## src/rtl/vector_list_writer_pkg.sv

```systemverilog
// Shared types and constants for the linked-list vector image writer.
// Node layout: link word at the node address, data word right after it.
package vnlp_pkg;

    typedef enum logic [2:0] {
        IDLE,
        ACCEPT,
        WR_DATA,
        WR_LINK,
        DONE
    } state_t;

    localparam int LINK_OFS   = 0;
    localparam int DATA_OFS   = 1;
    localparam int NODE_WORDS = 2;
    localparam int NULL_PTR   = 0;

    // Largest list that fits both the count register and the memory above base.
    function automatic int max_nodes(input int len_bits, input int addr_width, input int base);
        longint by_len;
        longint by_addr;
        by_len  = (longint'(1) << len_bits) - 1;
        by_addr = ((longint'(1) << addr_width) - longint'(base)) / NODE_WORDS;
        return int'((by_len < by_addr) ? by_len : by_addr);
    endfunction

endpackage

```

## src/rtl/vector_list_writer.sv

```systemverilog
// Builds a null-terminated linked list of two-word nodes in vector memory
// from a valid/ready element stream, then reports head address and length.
module vector_list_writer
    import vnlp_pkg::*;
#(
    parameter int word_size = 24,
    parameter int addr_bits = 9,
    parameter int len_size  = 8,
    parameter int base_addr = 0
) (
    input  logic                 clk,
    input  logic                 rst,
    input  logic                 start,
    input  logic [word_size-1:0] in_data,
    input  logic                 in_valid,
    input  logic                 in_last,
    output logic                 in_ready,
    output logic                 wr_en,
    output logic [addr_bits-1:0] wr_addr,
    output logic [word_size-1:0] wr_data,
    output logic [addr_bits-1:0] head,
    output logic [len_size-1:0]  len,
    output logic                 busy,
    output logic                 done,
    output logic                 overflow
);

    localparam logic [addr_bits-1:0] BASE    = addr_bits'(base_addr);
    localparam logic [len_size-1:0]  MAX_LEN = len_size'(max_nodes(len_size, addr_bits, base_addr));

    state_t               state_q, state_d;
    logic [addr_bits-1:0] ptr_q, ptr_d;
    logic                 last_q, last_d;
    logic                 in_ready_q, in_ready_d;
    logic                 wr_en_q, wr_en_d;
    logic [addr_bits-1:0] wr_addr_q, wr_addr_d;
    logic [word_size-1:0] wr_data_q, wr_data_d;
    logic [addr_bits-1:0] head_q, head_d;
    logic [len_size-1:0]  len_q, len_d;
    logic                 busy_q, busy_d;
    logic                 done_q, done_d;
    logic                 overflow_q, overflow_d;
    logic                 end_after_data;
    logic                 end_now;

    // In WR_DATA the count has not yet been bumped; in WR_LINK it has.
    assign end_after_data = last_q || ((len_q + len_size'(1)) == MAX_LEN);
    assign end_now        = last_q || (len_q == MAX_LEN);

    always_comb begin
        state_d    = state_q;
        ptr_d      = ptr_q;
        last_d     = last_q;
        in_ready_d = 1'b0;
        wr_en_d    = 1'b0;
        wr_addr_d  = wr_addr_q;
        wr_data_d  = wr_data_q;
        head_d     = head_q;
        len_d      = len_q;
        busy_d     = busy_q;
        done_d     = done_q;
        overflow_d = overflow_q;

        case (state_q)
            IDLE, DONE: begin
                if (start) begin
                    state_d    = ACCEPT;
                    ptr_d      = BASE;
                    len_d      = '0;
                    done_d     = 1'b0;
                    overflow_d = 1'b0;
                    busy_d     = 1'b1;
                    in_ready_d = 1'b1;
                end
            end
            ACCEPT: begin
                in_ready_d = 1'b1;
                if (in_valid && in_ready_q) begin
                    in_ready_d = 1'b0;
                    last_d     = in_last;
                    state_d    = WR_DATA;
                    wr_en_d    = 1'b1;
                    wr_addr_d  = ptr_q + addr_bits'(DATA_OFS);
                    wr_data_d  = in_data;
                end
            end
            WR_DATA: begin
                state_d   = WR_LINK;
                len_d     = len_q + len_size'(1);
                wr_en_d   = 1'b1;
                wr_addr_d = ptr_q + addr_bits'(LINK_OFS);
                wr_data_d = end_after_data ? word_size'(NULL_PTR)
                                           : word_size'(ptr_q + addr_bits'(NODE_WORDS));
            end
            WR_LINK: begin
                if (end_now) begin
                    state_d    = DONE;
                    busy_d     = 1'b0;
                    done_d     = 1'b1;
                    head_d     = BASE;
                    overflow_d = !last_q;
                end else begin
                    state_d    = ACCEPT;
                    ptr_d      = ptr_q + addr_bits'(NODE_WORDS);
                    in_ready_d = 1'b1;
                end
            end
            default: state_d = IDLE;
        endcase
    end

    always_ff @(posedge clk or posedge rst) begin
        if (rst) begin
            state_q    <= IDLE;
            ptr_q      <= '0;
            last_q     <= 1'b0;
            in_ready_q <= 1'b0;
            wr_en_q    <= 1'b0;
            wr_addr_q  <= '0;
            wr_data_q  <= '0;
            head_q     <= '0;
            len_q      <= '0;
            busy_q     <= 1'b0;
            done_q     <= 1'b0;
            overflow_q <= 1'b0;
        end else begin
            state_q    <= state_d;
            ptr_q      <= ptr_d;
            last_q     <= last_d;
            in_ready_q <= in_ready_d;
            wr_en_q    <= wr_en_d;
            wr_addr_q  <= wr_addr_d;
            wr_data_q  <= wr_data_d;
            head_q     <= head_d;
            len_q      <= len_d;
            busy_q     <= busy_d;
            done_q     <= done_d;
            overflow_q <= overflow_d;
        end
    end

    assign in_ready = in_ready_q;
    assign wr_en    = wr_en_q;
    assign wr_addr  = wr_addr_q;
    assign wr_data  = wr_data_q;
    assign head     = head_q;
    assign len      = len_q;
    assign busy     = busy_q;
    assign done     = done_q;
    assign overflow = overflow_q;

endmodule

```

## config.mk

```make
export PLATFORM = ihp-sg13g2
export DESIGN_NAME = vector_list_writer
export DESIGN_NICKNAME = d
export VERILOG_FILES = /design/src/rtl/vector_list_writer_pkg.sv /design/src/rtl/vector_list_writer.sv
export SDC_FILE = /design/constraint.sdc
export NUM_CORES = 1
export LEC_CHECK = 0
export BUFFER_PORTS_ARGS = -buffer_cell sg13g2_buf_2
export CAP_MARGIN = 20
export CORE_ASPECT_RATIO = 0.6
export CORE_UTILIZATION = 42
export DETAILED_ROUTE_END_ITERATION = 7
export PLACE_DENSITY = 0.66
export RECOVER_POWER = 25
export SETUP_SLACK_MARGIN = 0.3
export SLEW_MARGIN = 30
export SYNTH_ARGS = -nofsm -noshare
export SYNTH_HDL_FRONTEND = slang
export SYNTH_SLANG_ARGS = --single-unit
```

## constraint.sdc

```tcl
create_clock -name clk -period 2.63 [get_ports clk]
set_input_delay 0 -clock clk [delete_from_list [all_inputs] [get_ports clk]]
set_output_delay 0 -clock clk [all_outputs]
set_load 0.1 [all_outputs]
```

# Word level (Yosys, flattened, before mapping)
# Index checks and enable logic that the tools add are counted.
[classes]
add_sub_neg = 4
n_eq_ne = 10
mux = 28
n_reduce_logical = 15
[ops]
columns = ["operator", "count"]
rows = [
  ["$pmux 24 s2", 1],
  ["$pmux 9 s2", 2],
  ["$mux 9", 3],
  ["$mux 24", 1],
  ["$eq 8x8->1 const B", 2],
  ["$pmux 8 s2", 1],
  ["$pmux 3 s4", 1],
  ["$add 9x2->10 const B", 1],
  ["$mux 10", 1],
  ["$add 9x1->9 const B", 1],
  ["$add 9x2->9 const B", 1],
  ["$mux 1", 9],
  ["$mux 3", 3],
  ["$add 8x1->8 const B", 1],
  ["$mux 8", 1],
  ["$ne 2x2->1 const B", 4],
  ["$pmux 1 s2", 4],
  ["$reduce_and 2->1", 4],
  ["$eq 3x2->1 const B", 2],
  ["$reduce_and 3->1", 2],
  ["$reduce_bool 2->1", 3],
  ["$eq 3x1->1 const B", 1],
  ["$eq 3x3->1 const B", 1],
  ["$logic_not 3->1", 1],
  ["other kinds (5)", 6],
]
[totals]
ff_bits = 59
inputBits = 29
output_inout_bits = 55

# Depth between registers and ports, before layout
# Gate-level depths: netlist of run 1.
[logic_depth]
ltp_word = 5
mapped_depth = 6

# Worst setup path after synthesis of run 1
# OpenSTA, ideal clock, no wires.
[synth_path]
path_type = "reg-to-reg"
from = "register in_ready_q (netlist: in_ready)"
to = "register wr_data_q[8] (netlist: wr_data[8])"
setup_time_ps = 138
arrival_ps = 1227
path_slack_ps = 1265
path_stages_with_launch = 7
synth_period_minus_slack_ps = 1365
path_cell_list = "dfrbpq_1 nand2_1 o21ai_1 nand2_2 buf_8 buf_16 a221oi_1"
[synth_between]
elab_chain_cells = 3
[synth_lines]
columns = ["element", "line_no", "rtl"]
rows = [
  ["start, declared", "vector_list_writer.sv:34", "logic in_ready_q, in_ready_d;"],
  ["start signal, assigned", "vector_list_writer.sv:130", "in_ready_q <= in_ready_d;"],
  ["$logic_and 1x1->1", "vector_list_writer.sv:78", "if (in_valid && in_ready_q) begin"],
  ["$ne 2x2->1 (no source line)", "-", ""],
  ["$reduce_and 2->1 (no source line)", "-", ""],
  ["end signal, assigned", "vector_list_writer.sv:133", "wr_data_q <= wr_data_d;"],
  ["end, declared", "vector_list_writer.sv:37", "logic [word_size-1:0] wr_data_q, wr_data_d;"],
]
# No other way between the ends.
# A chain may end at the register's enable or synchronous reset.

# Worst setup path after layout of run 1
[layout_path]
from = "register state_q[1]"
to = "register wr_data_q[14] (netlist: wr_data[14])"
[layout_between]
elab_chain_cells = 3
word_cells_on_any_way = 6
[layout_lines]
columns = ["element", "line_no", "rtl"]
rows = [
  ["start, declared", "vector_list_writer.sv:31", "state_t state_q, state_d;"],
  ["start signal, assigned", "vector_list_writer.sv:127", "state_q <= state_d;"],
  ["$eq 3x1->1 / $eq 3x2->1 (equally long branches)", "vector_list_writer.sv:64", "case (state_q)"],
  ["$ne 2x2->1 (no source line) / $reduce_bool 2->1 (equally long branches)", "-", ""],
  ["$reduce_and 2->1 (no source line)", "-", ""],
]
# Several ways; a longest one is shown, not always the timed one.

==> results of run 1 <==
==> state kept, by name, summed over array words and instances (netlist names) <==
| name | flops |
|---|---|
| len | 8 |
| last_q | 1 |
| in_ready | 1 |
| state_q | 3 |
| wr_addr | 9 |
| busy | 1 |
| ptr_q | 8 |
| overflow | 1 |
| wr_data | 24 |
| wr_en | 1 |
| done | 1 |
==> how the worst min path moves through the flow <==
stage,cells past startpoint,endpoint,from,slack [ps]
4_1_cts,4,wr_data[2],in_data[2],3
6_report,3,state_q[2],start,10
3_5_place_dp,2,last_q,in_last,210
5_1_grt,3,state_q[2],start,20
2_1_floorplan,1,last_q,in_last,130
3_3_place_gp,2,last_q,in_last,210
==> placed cells by master, fill, tap and decap left out, drive strengths merged <==
| master | instances |
|---|---|
| dlygate4sd3 | 21 |
| nor2 | 5 |
| nand3b | 3 |
| xnor2 | 6 |
| or4 | 3 |
| a21oi | 3 |
| a22oi | 10 |
| tielo | 9 |
| and3 | 2 |
| xor2 | 2 |
| inv | 25 |
| or3 | 3 |
| nor3 | 11 |
| nand3 | 8 |
| nor4 | 4 |
| nand2 | 20 |
| nor2b | 3 |
| nand2b | 5 |
| and4 | 5 |
| dfrbpq | 58 |
| or2 | 1 |
| and2 | 22 |
| buf | 114 |
| mux2 | 13 |
| a21o | 29 |
| o21ai | 13 |
| nand4 | 5 |
| a221oi | 7 |
==> where the power goes <==
part	switching, mW	internal (mW)
Sequential	0.111	1.53
Combinational	1.07	0.346
Clock	0.346	0.915
Total	1.53	2.79
==> layer usage <==
| layer | wire length [um] | GRT usage [%] | vias to the layer above |
|---|---|---|---|
| Metal1 | - | - | 1274 |
| Metal2 | 5380 | 15.8 | 1093 |
| Metal3 | 6230 | 14.1 | 26 |
| Metal4 | 97 | 0 | 0 |
| Metal5 | 0 | 0 | - |
==> cell families after synthesis <==
group	share of synthesized area, %
AND/OR/NAND/NOR	18.8
AO/OA/AOI/OAI	13.8
flip-flops	53.7
buffers and inverters	6.93
multiplexers	4.46
XOR/XNOR	2.19
other	0.137
==> final cells by class <==
type                       instances  share of cell area, %
sequential                        58                   40.5
multi-input combinational        183                   29.6
timing repair buffer             118                   16.3
clock buffer                      17                   10.7
inverter                          19                   1.47
tie                                9                  0.931
clock inverter                     6                  0.466
==> stage by stage <==
| stage | instances | setup WS, ps | hold WS, ps | power, mW |
|---|---|---|---|---|
| CTS | 410 | 1200 | 2.99 | 4.36 |
| global placement | 366 | 1260 | 213 | 3.07 |
| finish | 410 | 1200 | 12.0 | 4.33 |
| floorplan | 291 | 1270 | 129 | 2.83 |
| detailed placement | 366 | 1210 | 211 | 3.08 |
| global route | 410 | 1030 | 21.4 | 4.49 |
==> worst reg2reg max path: stages, from the launching register on <==
cell and delay (ps):
dfrbpq_1 230, nand2b_2 170, o21ai_1 180, nand2_2 100, buf_1 150, buf_1 170
buf_1 180, a21o_1 140
==> metrics, run 1 <==
H-tree Lvls=4; row count=22; R2R setup slack=1200 ps; cell mode on critical path=buf_1; hold_buf cts=21; # DRC=0; synth cell count leaders=58 x dfrbpq_1, 28 x a21o_1, 22 x and2_1; Rel. slew slack=82.9%; Fin Clk Skew=11.6 ps; initial antenna violation count=0; post-CTS setup buffers=0; Critical Path Fanout Max=8; largest net degree at the start of global routing=17; initial drt markers=177; IO buf count=74; NumNets Final=435; cells along the critical path=nand2b_2 > o21ai_1 > nand2_2 > buf_1 > buf_1 > buf_1 > a21o_1; post-synthesis average cell area=18.7 sq um; RSZ-0062 raised after global routing=false; crit-path leading delay family=buffers and inverters; Yosys top cell by area=dfrbpq_1; IO Pins=84; core area=12000 sq um; Yosys cell types=37; area taken by multi-input logic gates=2080 sq um; max frequency=699 MHz; clock root buffer master=buf_8; vias in the first global route=2596; layout cell share with drive strength beyond 1=20.0%; routed vias/inst=5.84; status=finished with violations; pins over their fanout limit=1; max-slew violations=0; max incr delay on CP=230 ps; GP Congestion=0.517; Starting Density=44.1%; Tightest Hold Check Type=input port to register; DP HPWL=8.81 mm; Area Overhead vs Synth=32.5%; Detailed Route WL=11.7 mm; R2R Path Start=state_q[1]; Post-DP Area=5930 sq um; Syn Std Cell Area=5290 sq um; slowest library cell on the worst path=dfrbpq_1; number of buffers created by CTS=17; ANT nets after route=0; final number of hold-violating endpoints=0; via count=2393; total global routing overflow=0; Levels on crit path=7; MaxCap Viol Count=0; buffers and inverters on the worst path=3; synthesized flop and latch total=58; Peak VDD IR=18100 uV; Reg clk slew, reported paths=30 ps; Primary FF master, synth=dfrbpq_1; Ys Warns=1; CP startpoint kind=register; die width=180 um; failing checks=max-fanout violations; Tcrit/Tclk final=54.4%; drt wl/cell=28.6 um; design area=7010 sq um; Worst setup startpoint=state_q[1]; Worst R2R Path Depth=7; crit path to=wr_data[14]; top cell type's share of synthesized area=53.7%; first-pass GRT wire length=17.8 mm; Max clock buf depth=2; clk sink count=58; Tap Count=0; worst path arrival time=1610 ps; worst path required time=2810 ps; endpoints failing setup=0; post_cts resized=0; top-count cell post-synth=dfrbpq_1; Pleak=365 nW; Mapped Cells=283; die height=122 um; CTS tree=done; WS Path Type=register to register; Total GRT Usage=7.45%; number of detailed-route iterations in the first pass=4; RR Endpoint=wr_data[14]; Tmin final=1430 ps; fillcell total=632; TNS Setup=0 ps; Clk Latency, worst-skew pair=300 ps; die area=21900 sq um; sequential share of the synthesized area=53.7%; Storage cell area=2840 sq um; ranking of synthesized cells by area=dfrbpq_1 54%, a21o_1 6.7%, mux2_1 4.5%, and2_1 3.8%, nand2_1 2.3%; worst slew pin tran=429 ps; critical path capture point type=register; Ant. Diodes=0; P per Cell Area=617 nW/um^2; fin util=58.4%
(Power assumes the default switching activity.)
==> run 2, diff against run 1 <==
--- a/config.mk
+++ b/config.mk
@@ -10,7 +10,7 @@
 export CORE_ASPECT_RATIO = 0.6
 export CORE_UTILIZATION = 42
 export DETAILED_ROUTE_END_ITERATION = 7
-export PLACE_DENSITY = 0.66
+export PLACE_DENSITY = 0.69
 export RECOVER_POWER = 25
 export SETUP_SLACK_MARGIN = 0.3
 export SLEW_MARGIN = 30
==> constraint.sdc (replaced) <==
create_clock -name clk -period 1.3 [get_ports clk]
set_input_delay 0 -clock clk [delete_from_list [all_inputs] [get_ports clk]]
set_output_delay 0 -clock clk [all_outputs]
set_load 0.1 [all_outputs]
==> run 2 against run 1 <==
  * The flow still finishes with violations (max-fanout violations)
  * Maximum frequency is 30% higher
  * Sequential share of layout area down 4.4 points
  * Routed wire length rose by 16%
  * Clock skew fell by 3.1 ps
  * Combinational power rose to 2.5 times the previous value
  * Via count increased by 18%
  * Non-clock buffer count is 61 higher
==> metrics, run 2 (same netlist as run 1, synthesis figures left out) <==
clk sink count=58 (unchanged); area taken by multi-input logic gates=2140 sq um (+2.8%); Clk Latency, worst-skew pair=290 ps (about the same); layout cell share with drive strength beyond 1=31.9% (+12 points); Rel. slew slack=83.0% (+0.11 points); P per Cell Area=1200 nW/um^2 (+95%); drt wl/cell=28.3 um (-0.96%); routed vias/inst=5.89 (+0.98%); ANT nets after route=0 (unchanged); number of detailed-route iterations in the first pass=4 (unchanged); Starting Density=44.1% (unchanged); IO buf count=74 (unchanged); failing checks=max-fanout violations; R2R setup slack=200 ps (-1000 ps); RR Endpoint=wr_addr[2]; worst slew pin tran=426 ps (-2.76 ps); Worst setup startpoint=state_q[1]; CP startpoint kind=register; final hold slack=22.8 ps (+10.9 ps); DR WL Metal3=6.42 mm (+3.0%); Peak VDD IR=34900 uV (+93%); Area Overhead vs Synth=50.3%; commonest non-fill, non-tap cell in the layout=buf_2; final number of hold-violating endpoints=0 (unchanged); Tcrit/Tclk final=84.6% (+30 points); die width=180 um (unchanged); initial drt markers=215 (+21%); number of buffers created by CTS=17 (unchanged); NumNets Final=496 (+14%); vias in the first global route=2952 (+14%); Worst R2R Path Depth=6 (-1); R2R Path Start=state_q[1]; Ant. Diodes=0 (unchanged); core area=12000 sq um (unchanged); Total GRT Usage=8.26% (+0.81 points); Final WS setup=201 ps (-999 ps); Switching Share=34.7% (-0.67 points); worst path required time=1470 ps (-1340 ps); max frequency=910 MHz (+30%); design area=7960 sq um (+13%); Metal2 WL=6.67 mm (+24%); die area=21900 sq um (unchanged); GP Congestion=0.499 (-3.5%); Tmin final=1100 ps (-331 ps); crit path to=wr_addr[2]; Gate power share=37.4% (+4.6 points); Tightest Hold Check Type=input port to register; endpoints failing setup=0 (unchanged); total global routing overflow=0 (unchanged); Critical Path Fanout Max=4 (-4); IO Pins=84 (unchanged); Reg clk slew, reported paths=30 ps (about the same); die height=122 um (unchanged); H-tree Lvls=4 (unchanged); MaxCap Viol Count=0 (unchanged); Routed Metal4 length=460 um (+370%); Seq pwr share=35.0% (-3.0 points); sw power=3.33 mW (+120%); WS Path Type=register to register; via count=2823 (+18%); CTS tree=done; initial antenna violation count=0 (unchanged); # DRC=0 (unchanged); pins over their fanout limit=1 (unchanged); row count=22 (unchanged); number of flip-flops in the largest register=24 (unchanged); Tap Count=0 (unchanged); Max clock buf depth=2 (unchanged); Pleak=330 nW (-9.5%); max-slew violations=0 (unchanged); Fin Clk Skew=8.51 ps (-3.13 ps); RSZ-0062 raised after global routing=true; fillcell total=551 (-13%); Storage cell area=2870 sq um (+1.0%); first-pass GRT wire length=19.9 mm (+12%); Detailed Route WL=13.6 mm (+16%); status=finished with violations; most frequent cells in the layout=77 x buf_2, 69 x buf_1, 42 x dfrbpq_1; dpl cells=372 (+1.6%); TNS Setup=0 ps (unchanged); critical path capture point type=register; worst path arrival time=1270 ps (-340 ps); DP Worst Slack=134 ps (-1070 ps); DP HPWL=8.84 mm (+0.32%); largest net degree at the start of global routing=17 (unchanged); Pint=6.26 mW (+120%); Clock Power Share=27.6% (-1.6 points); clock root buffer master=buf_8; Post-DP Area=6040 sq um (+1.9%); Finished Layout Cells=479 (+17%)
[run 2: cell count changes in the layout (fill, tap and decap cells not counted), sizes merged]
cell / previous run / this run
buf: 114 / 181
dlygate4sd3: 21 / 23
[run 2: layer usage]
metal / track usage (%) / part of all wire, % / vias up
Metal5: 0 / 0 / -
Metal2: 19.3 / 49 / 1343
Metal3: 14.2 / 47 / 71
Metal1: - / - / 1409
Metal4: 0.149 / 3.4 / 0
[run 2: critical path, stage by stage, from the launching register on]
cell      delay [ps]
dfrbpq_2         190
nand2b_2         120
o21ai_1          180
nand2_2          150
buf_8            130
buf_8             80
mux2_1           130
[run 2: through the flow]
| stage | power, mW | utilization, % |
|---|---|---|
| floorplan | 5.82 | - |
| global placement | 6.28 | 50.3 |
| detailed placement | 6.31 | 50.3 |
| CTS | 9.26 | 63.8 |
| global route | 9.92 | 66.2 |
| finish | 9.59 | 66.2 |
[run 2: worst min-delay path by stage]
stage,cells past startpoint,start,end
after floorplan,1,in_last,last_q
after global placement,2,in_last,last_q
after detailed placement,2,in_last,last_q
after CTS,4,in_data[9],wr_data[9]
after global routing,4,in_data[6],wr_data[6]
final,4,in_data[9],wr_data[9]
[run 2: power groups by stage]
stage | Clock (mW) | Combinational (mW) | Sequential [mW]
finish | 2.65 | 3.58 | 3.35
global route | 2.76 | 3.77 | 3.39
global placement | 0 | 2.93 | 3.35
detailed placement | 0 | 2.95 | 3.36
CTS | 2.66 | 3.26 | 3.34
floorplan | 0 | 1.14 | 4.69
[run 2: what timing repair did]
action / 4_1_cts / 5_1_grt
setup buffers: 37 / 16
setup endpoints to repair: 49 / 51
hold endpoints to repair: 25 / 0
pin swaps: 18 / 32
hold buffers: 23 / 0
gates resized for setup: 28 / 30
[run 2: layout make-up]
cell class	count	area share (%)
Multi-Input combinational cell	183	26.8
Clock buffer	25	10.1
Clock inverter	6	0.410
Inverter	19	1.32
Sequential cell	58	36.1
Tie cell	9	0.821
Timing Repair Buffer	179	24.4
==> run 3, diff against run 2 <==
--- a/config.mk
+++ b/config.mk
@@ -10,7 +10,7 @@
 export CORE_ASPECT_RATIO = 0.6
 export CORE_UTILIZATION = 42
 export DETAILED_ROUTE_END_ITERATION = 7
-export PLACE_DENSITY = 0.69
+export PLACE_DENSITY = 0.66
 export RECOVER_POWER = 25
 export SETUP_SLACK_MARGIN = 0.3
 export SLEW_MARGIN = 30
==> constraint.sdc (replaced) <==
create_clock -name clk -period 1.1 [get_ports clk]
set_input_delay 0 -clock clk [delete_from_list [all_inputs] [get_ports clk]]
set_output_delay 0 -clock clk [all_outputs]
set_load 0.1 [all_outputs]
==> run 3 against run 2 <==
  * The flow still finishes with violations (max-fanout violations)
  * Design area up 3.9%
  * First-iteration DRC count is 0.47% higher
  * Flip-flop and latch count stayed put
  * Critical path type unchanged
  * Largest cell class unchanged
==> metrics, run 3 (same netlist as run 1, synthesis figures left out) <==
clk sink count=58 (unchanged); area taken by multi-input logic gates=2140 sq um (+0.17%); H-tree Lvls=4 (unchanged); initial antenna violation count=0 (unchanged); fillcell total=528 (-4.2%); fin util=68.8% (+2.6 points); Critical Path Fanout Max=3 (-1); failing checks=max-fanout violations; MaxCap Viol Count=0 (unchanged); Final WS setup=53.7 ps (-147 ps); critical path capture point type=register; Ant. Diodes=0 (unchanged); Post-DP Area=6250 sq um (+3.6%); P per Cell Area=1400 nW/um^2 (+16%); final number of hold-violating endpoints=0 (unchanged); commonest non-fill, non-tap cell in the layout=buf_2; Tap Count=0 (unchanged); Storage cell area=2860 sq um (-0.19%); HP Start=in_data[9]; Max clock buf depth=2 (unchanged); IO buf count=74 (unchanged); status=finished with violations; Starting Density=44.1% (unchanged); max-slew violations=0 (unchanged); largest net degree at the start of global routing=17 (unchanged); design area=8270 sq um (+3.9%); die area=21900 sq um (unchanged); Pleak=320 nW (-3.2%); RSZ-0062 raised after global routing=true; Total GRT Usage=8.20% (-0.055 points); # DRC=0 (unchanged); die height=122 um (unchanged); initial drt markers=216 (+0.47%); number of buffers created by CTS=17 (unchanged); pins over their fanout limit=1 (unchanged); worst path arrival time=1220 ps (-50 ps); DP HPWL=9.03 mm (+2.2%); Tmin final=1050 ps (-53.2 ps); Clk Latency, worst-skew pair=300 ps (about the same); routed vias/inst=5.62 (-4.6%); CTS tree=done; total global routing overflow=0 (unchanged); dpl cells=393 (+5.6%); Fin Clk Skew=14.8 ps (+6.24 ps); CP startpoint kind=register; max frequency=956 MHz (+5.1%); Tcrit/Tclk final=95.1% (+11 points); final hold slack=15.1 ps (-7.71 ps); core area=12000 sq um (unchanged); ANT nets after route=0 (unchanged); GP Congestion=0.482 (-3.3%); row count=22 (unchanged); Rel. slew slack=82.9% (-0.11 points); WS Path Type=register to register; vias in the first global route=3038 (+2.9%); worst path required time=1280 ps (-190 ps); Worst setup startpoint=state_q[1]; die width=180 um (unchanged); NumNets Final=509 (+2.6%); DP Worst Slack=10.2 ps (-124 ps); Tightest Hold Check Type=input port to register; R2R Path Start=state_q[1]; number of flip-flops in the largest register=24 (unchanged); R2R setup slack=50 ps (-150 ps); Reg clk slew, reported paths=30 ps (about the same); most frequent cells in the layout=82 x buf_2, 67 x buf_1, 45 x dfrbpq_1; number of detailed-route iterations in the first pass=4 (unchanged); drt wl/cell=26.2 um (-7.2%); Detailed Route WL=12.9 mm (-4.7%); worst slew pin tran=429 ps (+2.79 ps); clock root buffer master=buf_8; Peak VDD IR=17200 uV (-51%); Area Overhead vs Synth=56.3%; endpoints failing setup=0 (unchanged); first-pass GRT wire length=19.9 mm (-0.15%); via count=2767 (-2.0%); IO Pins=84 (unchanged); layout cell share with drive strength beyond 1=34.1% (+2.2 points); Finished Layout Cells=492 (+2.7%)
-- run 3: worst paths after layout --
kind | depth (start not counted) | end
max in group asynchronous | 5 | len[3]
setup / recovery | 8 | wr_data[9]
hold reg to reg | 2 | wr_data[2]
hold / removal | 4 | wr_data[9]
min in group asynchronous | 3 | wr_addr[6]
setup reg to reg | 8 | wr_data[9]
-- run 3: layout make-up --
type	instances	area share, %
tie cells	9	0.790
flip-flops and latches	58	34.6
inverters	19	1.45
repair buffers	192	27.1
multi-input cells	183	25.9
clock buffers	25	9.76
clock inverters	6	0.395
-- run 3: power breakdown --
part | internal (mW) | switching [mW]
sequential | 3.69 | 0.235
clock | 2.27 | 0.844
combinational | 1.68 | 2.85
-- run 3: what timing repair did --
| action | CTS | global route |
|---|---|---|
| resized for setup | 46 | 27 |
| hold buffers | 23 | 0 |
| pin swaps | 30 | 29 |
| hold endpoints to repair | 24 | 0 |
| setup buffers | 37 | 8 |
| setup endpoints to repair | 61 | 66 |
-- run 3: routing by layer --
metal,vias up,track usage [%],wire length (um)
Metal5,-,0,0
Metal4,0,0,278
Metal3,57,13.5,5940
Metal2,1274,20.1,6690
Metal1,1436,-,-
-- run 3: critical path: stages (launching register included) --
cell      delay [ps]
dfrbpq_2         200
nand2b_2         130
o21ai_1          150
buf_1            100
buf_1             60
buf_1             60
buf_1             70
and3_1           120
a22oi_1           50
-- run 3: metrics by stage --
stage	power, mW	setup TNS (ps)
floorplan	6.94	-93.4
global placement	7.59	0
detailed placement	7.63	0
CTS	11.4	0
global route	12.0	-3.14
finish	11.6	0
